[src/rtl/dpll_pkg.sv]
// Shared definitions for the DPLL search sequencer.
//   MAX_VARS      : maximum variable count and decision depth (trail stack depth)
//   MAX_VARS_BITS : index width; 2**MAX_VARS_BITS > MAX_VARS so an index can equal num_vars
//   ctrl_state_t  : sequencer state encoding
//   trail_entry_t : one decision on the trail {dec_idx, var_idx, val, flipped}
package dpll_pkg;

  localparam int unsigned MAX_VARS      = 16;
  localparam int unsigned MAX_VARS_BITS = 5;

  typedef logic [MAX_VARS_BITS-1:0] idx_t;

  typedef enum logic [2:0] {
    StIdle,
    StInit,
    StDecide,
    StProp,
    StBacktrack,
    StSat,
    StUnsat
  } ctrl_state_t;

  typedef struct packed {
    idx_t dec_idx;  // decider position the decision was taken at
    idx_t var_idx;  // decided variable
    logic val;      // currently assigned value
    logic flipped;  // both polarities have now been tried
  } trail_entry_t;

endpackage

[src/rtl/dpll_control_dec_trail_stack.sv]
// Decision trail stack.
//   clk_i, rst_ni  : clock, asynchronous active-low clear of the stack pointer
//   clear_i        : synchronous empty
//   push_i         : push push_entry_i (ignored when full)
//   pop_i          : discard the top entry (ignored when empty)
//   flip_i         : mark the top entry flipped and invert its value (ignored when empty)
//   top_o          : current top entry ('0 when empty)
//   sp_o           : number of entries held (0..MAX_VARS)
//   empty_o/full_o : occupancy flags
// Operation priority: clear, push, pop, flip.
module dec_trail_stack
  import dpll_pkg::*;
(
  input  logic         clk_i,
  input  logic         rst_ni,
  input  logic         clear_i,
  input  logic         push_i,
  input  logic         pop_i,
  input  logic         flip_i,
  input  trail_entry_t push_entry_i,
  output trail_entry_t top_o,
  output idx_t         sp_o,
  output logic         empty_o,
  output logic         full_o
);

  localparam int unsigned AddrW = $clog2(MAX_VARS);

  trail_entry_t mem_q [MAX_VARS];
  idx_t         sp_q, sp_d;
  logic [AddrW-1:0] top_addr;
  logic [AddrW-1:0] wr_addr;
  trail_entry_t flipped_entry;

  assign empty_o  = (sp_q == '0);
  assign full_o   = (sp_q == MAX_VARS_BITS'(MAX_VARS));
  assign top_addr = AddrW'(sp_q - 1'b1);
  assign wr_addr  = AddrW'(sp_q);
  assign top_o    = empty_o ? '0 : mem_q[top_addr];
  assign sp_o     = sp_q;

  always_comb begin
    flipped_entry         = mem_q[top_addr];
    flipped_entry.flipped = 1'b1;
    flipped_entry.val     = ~mem_q[top_addr].val;
  end

  always_comb begin
    sp_d = sp_q;
    if (clear_i) begin
      sp_d = '0;
    end else if (push_i && !full_o) begin
      sp_d = sp_q + 1'b1;
    end else if (pop_i && !empty_o) begin
      sp_d = sp_q - 1'b1;
    end
  end

  always_ff @(posedge clk_i or negedge rst_ni) begin
    if (!rst_ni) begin
      sp_q <= '0;
    end else begin
      sp_q <= sp_d;
    end
  end

  // Storage needs no reset: entries above sp are never observed.
  always_ff @(posedge clk_i) begin
    if (!clear_i) begin
      if (push_i && !full_o) begin
        mem_q[wr_addr] <= push_entry_i;
      end else if (!pop_i && flip_i && !empty_o) begin
        mem_q[top_addr] <= flipped_entry;
      end
    end
  end

endmodule

[src/rtl/dpll_control.sv]
// DPLL search sequencer. Walks the decider through its variable list, issues each
// decision to the BCP engine, keeps a trail of decisions and on a conflict backtracks
// chronologically by flipping the most recent unflipped decision.
//   clock, reset        : system clock, asynchronous active-low reset
//   start, num_vars     : begin a solve of num_vars variables (only when not busy)
//   dec_*               : decider control (advance / reposition) and its current position
//   bcp_*               : assignment request to BCP and its done/conflict response
//   bt_valid, bt_level  : undo every assignment at level >= bt_level
//   busy, sat, unsat    : solve status
// All control and data outputs are registered, so a pulse decided in a state is seen
// by the decider and BCP during the following cycle.
module dpll_control
  import dpll_pkg::*;
(
  input  logic                     clock,
  input  logic                     reset,
  input  logic                     start,
  input  logic [MAX_VARS_BITS-1:0] num_vars,
  output logic                     dec_en,
  output logic                     dec_rw,
  output logic [MAX_VARS_BITS-1:0] back_dec_idx,
  input  logic [MAX_VARS_BITS-1:0] dec_idx_in,
  input  logic [MAX_VARS_BITS-1:0] var_idx_in,
  input  logic                     val_in,
  output logic                     bcp_req,
  output logic [MAX_VARS_BITS-1:0] bcp_var,
  output logic                     bcp_val,
  output logic [MAX_VARS_BITS-1:0] bcp_level,
  input  logic                     bcp_done,
  input  logic                     bcp_conflict,
  output logic                     bt_valid,
  output logic [MAX_VARS_BITS-1:0] bt_level,
  output logic                     busy,
  output logic                     sat,
  output logic                     unsat
);

  ctrl_state_t state_q, state_d;
  idx_t        num_vars_q, num_vars_d;

  logic dec_en_q, dec_en_d;
  logic dec_rw_q, dec_rw_d;
  idx_t back_dec_idx_q, back_dec_idx_d;
  logic bcp_req_q, bcp_req_d;
  idx_t bcp_var_q, bcp_var_d;
  logic bcp_val_q, bcp_val_d;
  idx_t bcp_level_q, bcp_level_d;
  logic bt_valid_q, bt_valid_d;
  idx_t bt_level_q, bt_level_d;

  logic         stk_clear, stk_push, stk_pop, stk_flip;
  trail_entry_t stk_push_entry, stk_top;
  idx_t         stk_sp;
  logic         stk_empty, stk_full;

  logic idle_like;
  logic all_decided;

  assign idle_like   = (state_q == StIdle) || (state_q == StSat) || (state_q == StUnsat);
  assign all_decided = (dec_idx_in == num_vars_q);

  dec_trail_stack u_trail (
    .clk_i        (clock),
    .rst_ni       (reset),
    .clear_i      (stk_clear),
    .push_i       (stk_push),
    .pop_i        (stk_pop),
    .flip_i       (stk_flip),
    .push_entry_i (stk_push_entry),
    .top_o        (stk_top),
    .sp_o         (stk_sp),
    .empty_o      (stk_empty),
    .full_o       (stk_full)
  );

  // State register.
  always_ff @(posedge clock or negedge reset) begin
    if (!reset) begin
      state_q    <= StIdle;
      num_vars_q <= '0;
    end else begin
      state_q    <= state_d;
      num_vars_q <= num_vars_d;
    end
  end

  // Next-state logic.
  always_comb begin
    state_d    = state_q;
    num_vars_d = num_vars_q;
    case (state_q)
      StIdle, StSat, StUnsat: begin
        if (start) begin
          state_d    = StInit;
          num_vars_d = num_vars;
        end
      end
      StInit:   state_d = StDecide;
      StDecide: state_d = all_decided ? StSat : StProp;
      StProp: begin
        if (bcp_done) begin
          state_d = bcp_conflict ? StBacktrack : StDecide;
        end
      end
      StBacktrack: begin
        if (stk_empty) begin
          state_d = StUnsat;
        end else if (!stk_top.flipped) begin
          state_d = StProp;
        end
      end
      default: state_d = StIdle;
    endcase
  end

  // Output and trail-control logic; data outputs hold their last issued value.
  always_comb begin
    dec_en_d       = 1'b0;
    dec_rw_d       = dec_rw_q;
    back_dec_idx_d = back_dec_idx_q;
    bcp_req_d      = 1'b0;
    bcp_var_d      = bcp_var_q;
    bcp_val_d      = bcp_val_q;
    bcp_level_d    = bcp_level_q;
    bt_valid_d     = 1'b0;
    bt_level_d     = bt_level_q;
    stk_clear      = 1'b0;
    stk_push       = 1'b0;
    stk_pop        = 1'b0;
    stk_flip       = 1'b0;
    stk_push_entry = '{dec_idx: dec_idx_in, var_idx: var_idx_in, val: val_in, flipped: 1'b0};
    case (state_q)
      StIdle, StSat, StUnsat: begin
        if (start) begin
          stk_clear      = 1'b1;
          dec_en_d       = 1'b1;
          dec_rw_d       = 1'b1;
          back_dec_idx_d = '0;
        end
      end
      StDecide: begin
        if (!all_decided) begin
          stk_push    = ~stk_full;
          bcp_req_d   = 1'b1;
          bcp_var_d   = var_idx_in;
          bcp_val_d   = val_in;
          bcp_level_d = stk_sp + 1'b1;
          dec_en_d    = 1'b1;
          dec_rw_d    = 1'b0;
        end
      end
      StBacktrack: begin
        if (!stk_empty) begin
          bt_valid_d = 1'b1;
          bt_level_d = stk_sp;
          if (stk_top.flipped) begin
            stk_pop = 1'b1;
          end else begin
            // Try the other polarity and restart the decider just past this variable.
            stk_flip       = 1'b1;
            bcp_req_d      = 1'b1;
            bcp_var_d      = stk_top.var_idx;
            bcp_val_d      = ~stk_top.val;
            bcp_level_d    = stk_sp;
            dec_en_d       = 1'b1;
            dec_rw_d       = 1'b1;
            back_dec_idx_d = stk_top.dec_idx + 1'b1;
          end
        end
      end
      default: ;
    endcase
  end

  always_ff @(posedge clock or negedge reset) begin
    if (!reset) begin
      dec_en_q       <= 1'b0;
      dec_rw_q       <= 1'b0;
      back_dec_idx_q <= '0;
      bcp_req_q      <= 1'b0;
      bcp_var_q      <= '0;
      bcp_val_q      <= 1'b0;
      bcp_level_q    <= '0;
      bt_valid_q     <= 1'b0;
      bt_level_q     <= '0;
    end else begin
      dec_en_q       <= dec_en_d;
      dec_rw_q       <= dec_rw_d;
      back_dec_idx_q <= back_dec_idx_d;
      bcp_req_q      <= bcp_req_d;
      bcp_var_q      <= bcp_var_d;
      bcp_val_q      <= bcp_val_d;
      bcp_level_q    <= bcp_level_d;
      bt_valid_q     <= bt_valid_d;
      bt_level_q     <= bt_level_d;
    end
  end

  assign dec_en       = dec_en_q;
  assign dec_rw       = dec_rw_q;
  assign back_dec_idx = back_dec_idx_q;
  assign bcp_req      = bcp_req_q;
  assign bcp_var      = bcp_var_q;
  assign bcp_val      = bcp_val_q;
  assign bcp_level    = bcp_level_q;
  assign bt_valid     = bt_valid_q;
  assign bt_level     = bt_level_q;
  assign busy         = !idle_like;
  assign sat          = (state_q == StSat);
  assign unsat        = (state_q == StUnsat);

endmodule

[config.mk]
export PLATFORM = asap7
export DESIGN_NAME = dpll_control
export DESIGN_NICKNAME = d
export VERILOG_FILES = /design/src/rtl/dpll_pkg.sv /design/src/rtl/dpll_control_dec_trail_stack.sv /design/src/rtl/dpll_control.sv
export SDC_FILE = /design/constraint.sdc
export NUM_CORES = 1
export LEC_CHECK = 0
export BUFFER_PORTS_ARGS = -buffer_cell BUFx3_ASAP7_75t_R
export CORE_ASPECT_RATIO = 0.9
export CORE_MARGIN = 1
export CORE_UTILIZATION = 58
export CORNER = WC
export DETAILED_ROUTE_END_ITERATION = 10
export MAX_ROUTING_LAYER = M5
export PLACE_DENSITY = 0.8
export SYNTH_ARGS = -nofsm -noshare
export SYNTH_HDL_FRONTEND = slang
export SYNTH_SLANG_ARGS = --single-unit
[constraint.sdc]
# times in ps, capacitances in fF
create_clock -name clock -period 1060 [get_ports clock]
set_input_delay 0 -clock clock [delete_from_list [all_inputs] [get_ports clock]]
set_output_delay 0 -clock clock [all_outputs]
set_load 0.5 [all_outputs]
==> key figures, run 1 <==
Final layout
  – Fin nets: between 1000 and 1500
  – Share of cells above drive strength 1: 41.3%
  – Syn-to-layout area delta: 7.10%
  – Post-route cell area: ~180 um2
  – Post-route insts no fill: approximately 1400
  – Most common cell after layout, fill and taps aside: NAND2x1
  – Antenna cells: 0
  – Commonest cells after routing, fill and taps aside: NAND2x1, OA21x2, DFFHQNx1

Global routing
  – Vias in the first global route: ~10000
  – Largest net degree at the start of global routing: 39
  – Global-route wire length before repair: 5.79 mm
  – GRT overflow: 0
  – GR Util All Layers: about 17%

STA
  – RSZ-0062 raised after global routing: false
  – Worst setup margin: approximately 150 ps
  – Post-route minimum period: roughly 910 ps
  – Final hold viol count: 0
  – Setup TNS: 0 ps
  – Fin. max-slew vios: 0
  – Setup Skew: 12.9 ps
  – Worst-Margin Slew: 275 ps
  – Final setup vio count: 0
  – WHS: 12.7 ps
  – Slew HR: 14.2%
  – Max Freq: 1100 MHz
  – Fin crit share: 85.5%

Worst setup path
  – WP data arrival: roughly 1000 ps
  – Worst Setup End Kind: flop
  – Critical Path Fanout Max: 17
  – CP max stage cell: DFFASRHQNx1
  – R2R depth: 10
  – CP Cell Sequence: AND3x2, AND2x2, AO21x1, INVx3, NAND2x1, OR3x1, AO21x1, BUFx2, NOR2x1, AO21x1
  – CP most frequent cell: AO21x1
  – CP startpoint kind: flop
  – WS Path Type: reg2reg
  – Largest delay share family, worst path: simple AND/OR/NAND/NOR gates
  – RR Startpoint: u_trail.sp_o[0]$_DFFE_PN0P_
  – Crit path largest cell delay: between 150 and 200 ps
  – Worst R2R Setup Slack: 154 ps
  – WP buf/inv: 2
  – Critical Path RT: 1190 ps
  – Worst r2r dst: u_trail.mem_q[5][0]$_DFFE_PP_
  – Crit path depth: 10

Clock tree
  – Clock Sink Count: 230
  – H-tree Lvls: 1
  – Clock buffer depth: 3
  – Setup bufs post-CTS: 0
  – Root buf cell: BUFx4
  – CTS tree: built
  – Inserted Clock Buffers: 27
  – Worst-skew pair later-pin latency: around 140 ps
  – CTS clk-pin slew, worst paths: around 24 ps

Placed design
  – DP Cell Count: 1330
  – IO Port Bufs: 48
  – DP Worst Slack: 196 ps
  – Placed cell area: 168 um2
  – Final GP Congestion: 0.675
  – DP HPWL: 2.47 mm

Detailed routing
  – Initial DRT Pass Iterations: 4
  – DRC violation total after the first TritonRoute iteration: 313
  – Routed len/inst: 2.64 um
  – Vias/cell: 8.15
  – Drc violations: 0
  – Detailed Route WL: 3.82 mm
  – Routed via count: 11800
  – Final ANT Viol Nets: 0

Logic synthesis
  – Mapped Cells: 1206
  – Async set or reset register ratio after synthesis: 16.5%
  – Netlist cell types: 47
  – Post-synthesis instance area: around 170 um2
  – Register area share after synthesis: 42.0%
  – Syn. warnings: 1
  – Seq cells post-synth: 230
  – Main synth FF type: DFFHQNx1
  – Synth Area per Inst: 0.139 um2

Floorplan
  – Die width: around 20 um
  – # rows: 59
  – Boundary pin count: 49
  – Die Y-Extent: around 18 um
  – Core area: 285 um2
  – Die area: 361 um2
  – Initial core utilization: about three fifths

Hold path
  – Tightest Hold Check Type: in2async

Flow run
  – Max Cap Viol: 0

Pwr
  – Pwr/cell area: 6650 nW/um2
  – Worst IR Drop VDD: around 2.3 mV
  – Leakage power total: about 2000 nW

Status
  – Status: finished clean
==> worst reg2reg max path: stages (launching register included) <==
cell and delay [ps]:
DFFASRHQNx1 159, AND3x2 88, AND2x2 53, AO21x1 86, INVx3 71, NAND2x1 84
OR3x1 57, AO21x1 137, BUFx2 95, NOR2x1 24, AO21x1 40
==> worst max path at each step <==
| stage | startpoint | slack [ps] | endpoint |
|---|---|---|---|
| after global routing | u_trail.sp_o[0]$_DFFE_PN0P_ | 143 | u_trail.mem_q[5][0]$_DFFE_PP_ |
| after floorplan | u_trail.sp_o[2]$_DFFE_PN0P_ | 437 | u_trail.mem_q[4][8]$_DFFE_PP_ |
| after detailed placement | u_trail.sp_o[0]$_DFFE_PN0P_ | 196 | u_trail.mem_q[5][10]$_DFFE_PP_ |
| after global placement | u_trail.sp_o[0]$_DFFE_PN0P_ | 207 | u_trail.mem_q[5][8]$_DFFE_PP_ |
| after CTS | u_trail.sp_o[0]$_DFFE_PN0P_ | 180 | bcp_val$_DFFE_PN0P_ |
| final | u_trail.sp_o[0]$_DFFE_PN0P_ | 154 | u_trail.mem_q[5][0]$_DFFE_PP_ |
==> final cells by class <==
class	instances	area, um2
timing repair buffer	150	12.0
clock inverter	2	0.117
fill	1404	105
sequential	230	70.4
tie	38	1.66
clock buffer	46	6.37
tap	118	3.44
inverter	51	2.30
multi-input combinational	814	83.2
==> sequential cells by signal, summed over array words and instances, names as in the netlist <==
name / flops
back_dec_idx: 5
bcp_level: 5
bcp_req: 1
bcp_val: 1
bcp_var: 5
bt_level: 5
bt_valid: 1
dec_en: 1
dec_rw: 1
num_vars_q: 5
state_q: 3
u_trail.mem_q: 192
u_trail.sp_o: 5
==> cell usage after synthesis (3+ instances only) <==
library cell	instances	area share (%)
OR2x2	15	0.78
OA211x2	10	0.70
OAI21x1	23	1.6
BUFx12f	7	1.1
AO21x1	101	5.3
AOI211x1	4	0.42
XOR2x2	5	0.48
DFFHQNx1	192	33
AO221x1	22	1.9
OA22x2	17	1.5
AND4x1	6	0.37
OAI22x1	6	0.52
OR4x1	8	0.49
NOR2x1	18	0.94
AO32x1	4	0.28
INVx1	49	1.3
AND3x1	18	0.94
DFFASRHQNx1	38	8.6
OA222x2	17	1.8
OA21x2	205	12
XNOR2x2	10	0.96
BUFx4f	9	0.63
NAND2x1	217	11
OA33x2	3	0.26
AOI21x1	8	0.56
BUFx2	43	1.9
BUFx6f	21	1.8
OR3x1	20	1.0
BUFx3	30	1.6
AND2x2	55	2.9
==> routing by layer <==
metal	routed length (um)	global-route usage, %	vias to the layer above
M1	-	-	4317
M6	0	-	0
M5	124	2.53	0
M4	537	3.14	127
M2	1340	31.0	6423
M3	1820	25.5	942
M7	0	-	-
==> what timing repair did <==
item | CTS | global route
setup endpoints to repair | 0 | 0
hold buffers | 71 | 0
hold endpoints to repair | 162 | 0
==> per-stage QoR <==
step / util (%) / power (mW)
after floorplan: - / 0.961
after global placement: 58.9 / 1.02
after CTS: 63.0 / 1.19
after detailed placement: 58.9 / 1.02
final: 63.0 / 1.19
after global routing: 63.0 / 1.23
==> cells by family (layout without fill, tap and decap cells) <==
group                  after synthesis  after routing  synth area share, %
other                                1             38               0.0261
AO/OA/AOI/OAI                      433            433                 28.6
buffers and inverters              161            249                 8.35
XOR/XNOR                            17             17                 1.64
AND/OR/NAND/NOR                    364            364                 19.3
flip-flops                         230            230                 42.0
==> power breakdown <==
part | internal (mW) | switching, mW | total (mW)
logic | 0.320 | 0.269 | 0.590
clock network | 0.0850 | 0.0699 | 0.155
registers | 0.377 | 0.0712 | 0.449
total | 0.782 | 0.410 | 1.19
(Power assumes the default switching activity.)
==> run 2: changes to the inputs <==
--- a/config.mk
+++ b/config.mk
@@ -8,11 +8,11 @@
 export BUFFER_PORTS_ARGS = -buffer_cell BUFx3_ASAP7_75t_R
 export CORE_ASPECT_RATIO = 0.9
 export CORE_MARGIN = 1
-export CORE_UTILIZATION = 58
+export CORE_UTILIZATION = 59
 export CORNER = WC
 export DETAILED_ROUTE_END_ITERATION = 10
 export MAX_ROUTING_LAYER = M5
-export PLACE_DENSITY = 0.8
+export PLACE_DENSITY = 0.81
 export SYNTH_ARGS = -nofsm -noshare
 export SYNTH_HDL_FRONTEND = slang
 export SYNTH_SLANG_ARGS = --single-unit
==> run 2 against run 1 <==
Against the previous run:
- hold slack got worse by 3.4 ps
- first-iteration DRC count fell by 14%
- clock skew down 1.6 ps
- worst setup slack gained 27 ps
- critical path type unchanged
==> key figures, run 2 (synthesis results as in run 1) <==
Status
  – Status: finished clean

Floorplan
  – Core area: 277 um2 (-2.6%)
  – Die Y-Extent: 18.0 um (-0.76%)
  – Initial core utilization: 60.4% (+1.6 points)
  – Boundary pin count: 49 (unchanged)
  – Die area: 356 um2 (-1.5%)
  – Die width: 19.8 um (-0.77%)
  – # rows: 58 (-1.7%)

Clock tree
  – Setup bufs post-CTS: 0 (unchanged)
  – Worst-skew pair later-pin latency: 146 ps (+2 ps)
  – Inserted Clock Buffers: 27 (unchanged)
  – Root buf cell: BUFx4
  – CTS clk-pin slew, worst paths: 25 ps (about the same)
  – Clock Sink Count: 230 (unchanged)
  – CTS tree: built
  – # hold bufs at CTS: 71 (unchanged)
  – H-tree Lvls: 1 (unchanged)
  – Clock buffer depth: 3 (unchanged)

Detailed routing
  – Drc violations: 0 (unchanged)
  – DR WL M4: 482 um (-10%)
  – Vias/cell: 8.11 (-0.55%)
  – Initial DRT Pass Iterations: 4 (unchanged)
  – M3 wire length: 1.76 mm (-3.3%)
  – Routed via count: 11700 (-0.69%)
  – DRC violation total after the first TritonRoute iteration: 270 (-14%)
  – Max layer used: M5
  – Detailed Route WL: 3.74 mm (-2.1%)
  – Wl on M2: 1.41 mm (+5.2%)
  – Routed len/inst: 2.58 um (-2.0%)
  – Final ANT Viol Nets: 0 (unchanged)

Worst setup path
  – Worst Setup End Kind: flop
  – Worst R2R Setup Slack: 180 ps (+27 ps)
  – Critical Path Fanout Max: 21 (+4)
  – Critical Path RT: 1175 ps (-15 ps)
  – WP data arrival: 995 ps (-42 ps)
  – CP startpoint kind: flop
  – WS Path Type: reg2reg

Global routing
  – Vias in the first global route: 10300 (-1.5%)
  – Global-route wire length before repair: 5.72 mm (-1.2%)
  – GR Util All Layers: 16.4% (-0.23 points)
  – GRT overflow: 0 (unchanged)
  – Largest net degree at the start of global routing: 39 (unchanged)

STA
  – RSZ-0062 raised after global routing: false
  – WHS: 9.28 ps (-3.40 ps)
  – Post-route minimum period: 880 ps (-26.7 ps)
  – Fin crit share: 83.0% (-2.5 points)
  – Final setup vio count: 0 (unchanged)
  – Final hold viol count: 0 (unchanged)
  – Max Freq: 1140 MHz (+3.0%)
  – Setup Skew: 11.3 ps (-1.60 ps)
  – Setup TNS: 0 ps (unchanged)
  – Fin. max-slew vios: 0 (unchanged)
  – Worst-Margin Slew: 248 ps (-26.8 ps)
  – Slew HR: 22.6% (+8.4 points)

Pwr
  – Leakage power total: 1990 nW (-0.11%)
  – Pwr Total: 1.19 mW (about the same)
  – Pwr/cell area: 6660 nW/um2 (about the same)
  – Worst IR Drop VDD: 2.51 mV (+8.4%)

Final layout
  – Syn-to-layout area delta: 7.03% (about the same)
  – Biggest register: u_trail.mem_q
  – Largest register FFs: 192 (unchanged)
  – Share of cells above drive strength 1: 41.4% (+0.075 points)
  – Fin nets: 1331 (-0.15%)
  – Most common cell after layout, fill and taps aside: NAND2x1
  – Antenna cells: 0 (unchanged)
  – Commonest cells after routing, fill and taps aside: NAND2x1, OA21x2, DFFHQNx1

Placed design
  – IO Port Bufs: 48 (unchanged)
  – Final GP Congestion: 0.667 (-1.1%)
  – DP HPWL: 2.40 mm (-3.0%)

Hold path
  – Tightest Hold Check Type: in2reg

Flow run
  – Max Cap Viol: 0 (unchanged)
-- run 2: metrics by stage --
| step | util, % | setup slack (ps) | cells | instance area [um2] |
|---|---|---|---|---|
| finish | 64.7 | 180 | 1447 | 179 |
| floorplan | - | 437 | 1243 | 169 |
| global placement | 60.4 | 222 | 1326 | 167 |
| global route | 64.7 | 179 | 1447 | 179 |
| CTS | 64.7 | 215 | 1447 | 179 |
| detailed placement | 60.4 | 219 | 1326 | 167 |
-- run 2: where the power goes --
group	switching (mW)	internal (mW)	total (mW)
clock	0.0712	0.0857	0.157
sequential	0.0686	0.377	0.446
combinational	0.270	0.320	0.591
-- run 2: area by class of cell --
| cell class | instances | area [um2] |
|---|---|---|
| Fill cell | 1286 | 98.0 |
| Multi-Input combinational cell | 814 | 83.2 |
| Sequential cell | 230 | 70.4 |
| Timing Repair Buffer | 148 | 11.8 |
| Clock buffer | 47 | 6.42 |
| Tap cell | 116 | 3.38 |
| Inverter | 51 | 2.30 |
| Tie cell | 38 | 1.66 |
| Clock inverter | 3 | 0.219 |
-- run 2: final timing paths --
| check | startpoint | endpoint | depth (start not counted) |
|---|---|---|---|
| min | val_in | bcp_val$_DFFE_PN0P_ | 6 |
| max reg2reg | u_trail.sp_o[2]$_DFFE_PN0P_ | bcp_val$_DFFE_PN0P_ | 10 |
| min reg2reg | bcp_level[1]$_DFFE_PN0P_ | bcp_level[1]$_DFFE_PN0P_ | 1 |
| min in group asynchronous | reset | state_q[0]$_DFFE_PN0P_ | 8 |
| max in group asynchronous | reset | num_vars_q[2]$_DFFE_PN0P_ | 8 |
| max | u_trail.sp_o[2]$_DFFE_PN0P_ | bcp_val$_DFFE_PN0P_ | 10 |
-- run 2: critical path, stage by stage, from the launching register on --
cell         delay, ps
DFFASRHQNx1        148
AND3x2              74
BUFx2               88
AOI221x1            58
AO33x2             119
OR2x2              106
AND2x4              62
INVx1               63
OA211x2             59
BUFx2               26
AO21x1              21
-- run 2: metal layers --
layer,up-vias,track usage [%]
M7,-,-
M6,0,-
M5,0,1.89
M4,103,3.35
M3,895,24.8
M2,6414,31.2
M1,4316,-
==> run 3: changes to the inputs <==
--- a/config.mk
+++ b/config.mk
@@ -5,10 +5,11 @@
 export SDC_FILE = /design/constraint.sdc
 export NUM_CORES = 1
 export LEC_CHECK = 0
+export ABC_AREA = 1
 export BUFFER_PORTS_ARGS = -buffer_cell BUFx3_ASAP7_75t_R
 export CORE_ASPECT_RATIO = 0.9
 export CORE_MARGIN = 1
-export CORE_UTILIZATION = 59
+export CORE_UTILIZATION = 57
 export CORNER = WC
 export DETAILED_ROUTE_END_ITERATION = 10
 export MAX_ROUTING_LAYER = M5
==> constraint.sdc (replaced) <==
# times in ps, capacitances in fF
create_clock -name clock -period 740 [get_ports clock]
set_input_delay 0 -clock clock [delete_from_list [all_inputs] [get_ports clock]]
set_output_delay 0 -clock clock [all_outputs]
set_load 0.5 [all_outputs]
==> run 3 against run 2 <==
Against the previous run:
- via count increased by 27%
- area after synthesis increased by 20%
- sequential cell count unchanged
- final area increased by 25%
- maximum frequency increased by 22%
==> key figures, run 3 <==
Detailed routing
  – Drc violations: 0 (unchanged)
  – Routed len/inst: 2.54 um (-1.6%)
  – Initial DRT Pass Iterations: 4 (unchanged)
  – Routed via count: 14900 (+27%)
  – Detailed Route WL: 4.86 mm (+30%)
  – DRC violation total after the first TritonRoute iteration: 210 (-22%)
  – Final ANT Viol Nets: 0 (unchanged)
  – Vias/cell: 7.79 (-3.9%)

Floorplan
  – Die area: 433 um2 (+22%)
  – Core area: 347 um2 (+25%)
  – Boundary pin count: 49 (unchanged)
  – Die Y-Extent: 19.8 um (+10%)
  – # rows: 65 (+12%)
  – Initial core utilization: 58.1% (-2.3 points)
  – Die width: 21.8 um (+10%)

Worst setup path
  – Worst R2R Setup Slack: 20 ps (-160 ps)
  – R2R depth: 13 (+3)
  – Worst Setup End Kind: flop
  – Critical Path Fanout Max: 20 (-4.8%)
  – WS Path Type: reg2reg
  – WP buf/inv: 3 (unchanged)
  – Largest delay share family, worst path: simple AND/OR/NAND/NOR gates
  – CP max stage cell: DFFASRHQNx1
  – Critical Path RT: 865 ps (-310 ps)
  – CP startpoint kind: flop
  – Setup crit start: u_trail.sp_o[0]$_DFFE_PN0P_
  – Worst r2r dst: u_trail.mem_q[8][5]$_DFFE_PP_
  – Crit path depth: 13 (+3)
  – RR Startpoint: u_trail.sp_o[0]$_DFFE_PN0P_
  – WP data arrival: 845 ps (-150 ps)
  – CP Cell Sequence: BUFx6f, NAND3x2, XOR2x2, BUFx2, OAI21x1, NOR2x1, NOR2x1, NAND2x1, NAND3x1, NOR2x1, BUFx2, NAND3x1, NAND2x1
  – Crit path largest cell delay: 94 ps (-54 ps)
  – CP most frequent cell: NOR2x1

STA
  – RSZ-0062 raised after global routing: false
  – Fin crit share: 97.3% (+14 points)
  – Final hold viol count: 0 (unchanged)
  – Max Freq: 1390 MHz (+22%)
  – Worst-Margin Slew: 214 ps (-34.0 ps)
  – Slew HR: 33.2% (+11 points)
  – Setup Skew: 15.9 ps (+4.64 ps)
  – WHS: 6.61 ps (-2.66 ps)
  – Setup TNS: 0 ps (unchanged)
  – Final setup vio count: 0 (unchanged)
  – Fin. max-slew vios: 0 (unchanged)
  – Post-route minimum period: 720 ps (-160 ps)

Hold path
  – Tightest Hold Check Type: in2async

Logic synthesis
  – Netlist cell types: 38 (-19%)
  – Area leader, netlist: DFFHQNx1
  – Async set or reset register ratio after synthesis: 16.5% (unchanged)
  – Register area share after synthesis: 34.9% (-7.1 points)
  – Synth top area share: 27.8% (-5.6 points)
  – Synth Area per Inst: 0.128 um2 (-7.8%)
  – Post-synthesis instance area: 202 um2 (+20%)
  – Main synth FF type: DFFHQNx1
  – Syn. warnings: 1 (unchanged)
  – Mapped Cells: 1572 (+30%)
  – Top-count cell post-synth: OAI21x1
  – Commonest cells post-synth: OAI21x1, INVx1, DFFHQNx1, NAND2x1, NAND3x1
  – Seq cells post-synth: 230 (unchanged)
  – Synth area leaders: DFFHQNx1, OAI21x1, NAND3x1

Global routing
  – M4 Use GR: 2.90% (-0.44 points)
  – GR peak layer: M2
  – Largest net degree at the start of global routing: 49 (+26%)
  – M2 Resource Use GR: 31.4% (+0.17 points)
  – Grt M3 use: 28.9% (+4.1 points)
  – Vias in the first global route: 13400 (+30%)
  – GRT overflow: 0 (unchanged)
  – GR Util All Layers: 17.6% (+1.3 points)
  – Global-route wire length before repair: 7.40 mm (+30%)

Clock tree
  – CTS tree: built
  – H-tree Lvls: 1 (unchanged)
  – Worst-skew pair later-pin latency: 154 ps (+8 ps)
  – Inserted Clock Buffers: 28 (+3.7%)
  – Clock buffer depth: 3 (unchanged)
  – Clock Sink Count: 230 (unchanged)
  – Root buf cell: BUFx4
  – CTS clk-pin slew, worst paths: 25 ps (about the same)

Flow run
  – Max Cap Viol: 0 (unchanged)

Placed design
  – IO Port Bufs: 48 (unchanged)
  – Placed cell area: 209 um2 (+25%)
  – Final GP Congestion: 0.677 (+1.5%)
  – DP HPWL: 3.12 mm (+30%)

Final layout
  – Largest register FFs: 192 (unchanged)
  – Fin nets: 1780 (+34%)
  – Post-route cell area: 225 um2 (+25%)
  – Syn-to-layout area delta: 11.6%
  – Most common cell after layout, fill and taps aside: OAI21x1
  – Biggest register: u_trail.mem_q
  – Antenna cells: 0 (unchanged)
  – Commonest cells after routing, fill and taps aside: OAI21x1, INVx1, DFFHQNx1
  – Fillers: 1637 (+27%)
  – Share of cells above drive strength 1: 21.2% (-20 points)

Pwr
  – Leakage power total: 2430 nW (+22%)
  – Pwr/cell area: 8600 nW/um2 (+29%)
  – Worst IR Drop VDD: 3.70 mV (+47%)

Status
  – Status: finished clean
run 3: logic make-up (layout without fill, tap and decap cells):
kind of cell / after synthesis / after routing / share of synthesized area (%)
AOI/OAI and AO/OA: 540 / 540 / 31.3
xor gates and xnor gates: 13 / 13 / 1.03
buffers and inverters: 388 / 560 / 11.2
DFF: 230 / 230 / 34.9
other: 1 / 38 / 0.0217
and+or+nand+nor: 400 / 400 / 21.5
run 3: power breakdown:
| group | total [mW] | switching, mW | internal, mW |
|---|---|---|---|
| Combinational | 1.13 | 0.729 | 0.403 |
| Clock | 0.265 | 0.107 | 0.157 |
| Sequential | 0.535 | 0.0526 | 0.482 |
| Total | 1.93 | 0.888 | 1.04 |
run 3: how the worst max path moves through the flow:
stage / endpoint / slack (ps)
after floorplan: u_trail.mem_q[13][1]$_DFFE_PP_ / 72
after global placement: u_trail.mem_q[8][6]$_DFFE_PP_ / 29
after detailed placement: u_trail.mem_q[8][6]$_DFFE_PP_ / 18
after CTS: u_trail.mem_q[8][6]$_DFFE_PP_ / 8
after global routing: u_trail.mem_q[14][6]$_DFFE_PP_ / 3
final: u_trail.mem_q[8][5]$_DFFE_PP_ / 20
run 3: repair_timing:
| action | CTS | global route |
|---|---|---|
| hold buffers | 83 | 3 |
| endpoints found under the setup margin | 0 | 188 |
| setup buffers | 0 | 17 |
| hold endpoints to repair | 241 | 3 |
run 3: worst min-delay path, cell delays in order:
cell	delay, ps
BUFx2	20
BUFx2	24
BUFx2	23
BUFx2	23
BUFx3	21
BUFx2	24
BUFx6f	21
BUFx6f	46
run 3: final cells by class:
cell class | instances | area [um2] | area share [%]
Tie cell | 38 | 1.66 | 0.739
Clock buffer | 51 | 7.93 | 3.53
Inverter | 264 | 11.8 | 5.23
Sequential cell | 230 | 70.4 | 31.3
Clock inverter | 1 | 0.0729 | 0.0324
Multi-Input combinational cell | 953 | 109 | 48.3
Timing Repair Buffer | 244 | 20.6 | 9.18
Tap cell | 130 | 3.79 | 1.69
run 3: through the flow:
stage          total power [mW]  cells  setup slack, ps  util, %
2_1_floorplan              1.46   1609             72.5        -
3_3_place_gp               1.62   1756             28.6     60.2
3_5_place_dp               1.63   1756             17.6     60.2
4_1_cts                    1.90   1891             7.70     64.3
5_1_grt                    1.99   1911             2.83     64.8
6_report                   1.93   1911             20.1     64.8
run 3: per-layer routing:
layer | vias to the layer above | wire (um)
M4 | 127 | 681
M1 | 5449 | -
M5 | 0 | 129
M6 | 0 | 0
M2 | 8149 | 1590
M3 | 1153 | 2460
M7 | - | 0
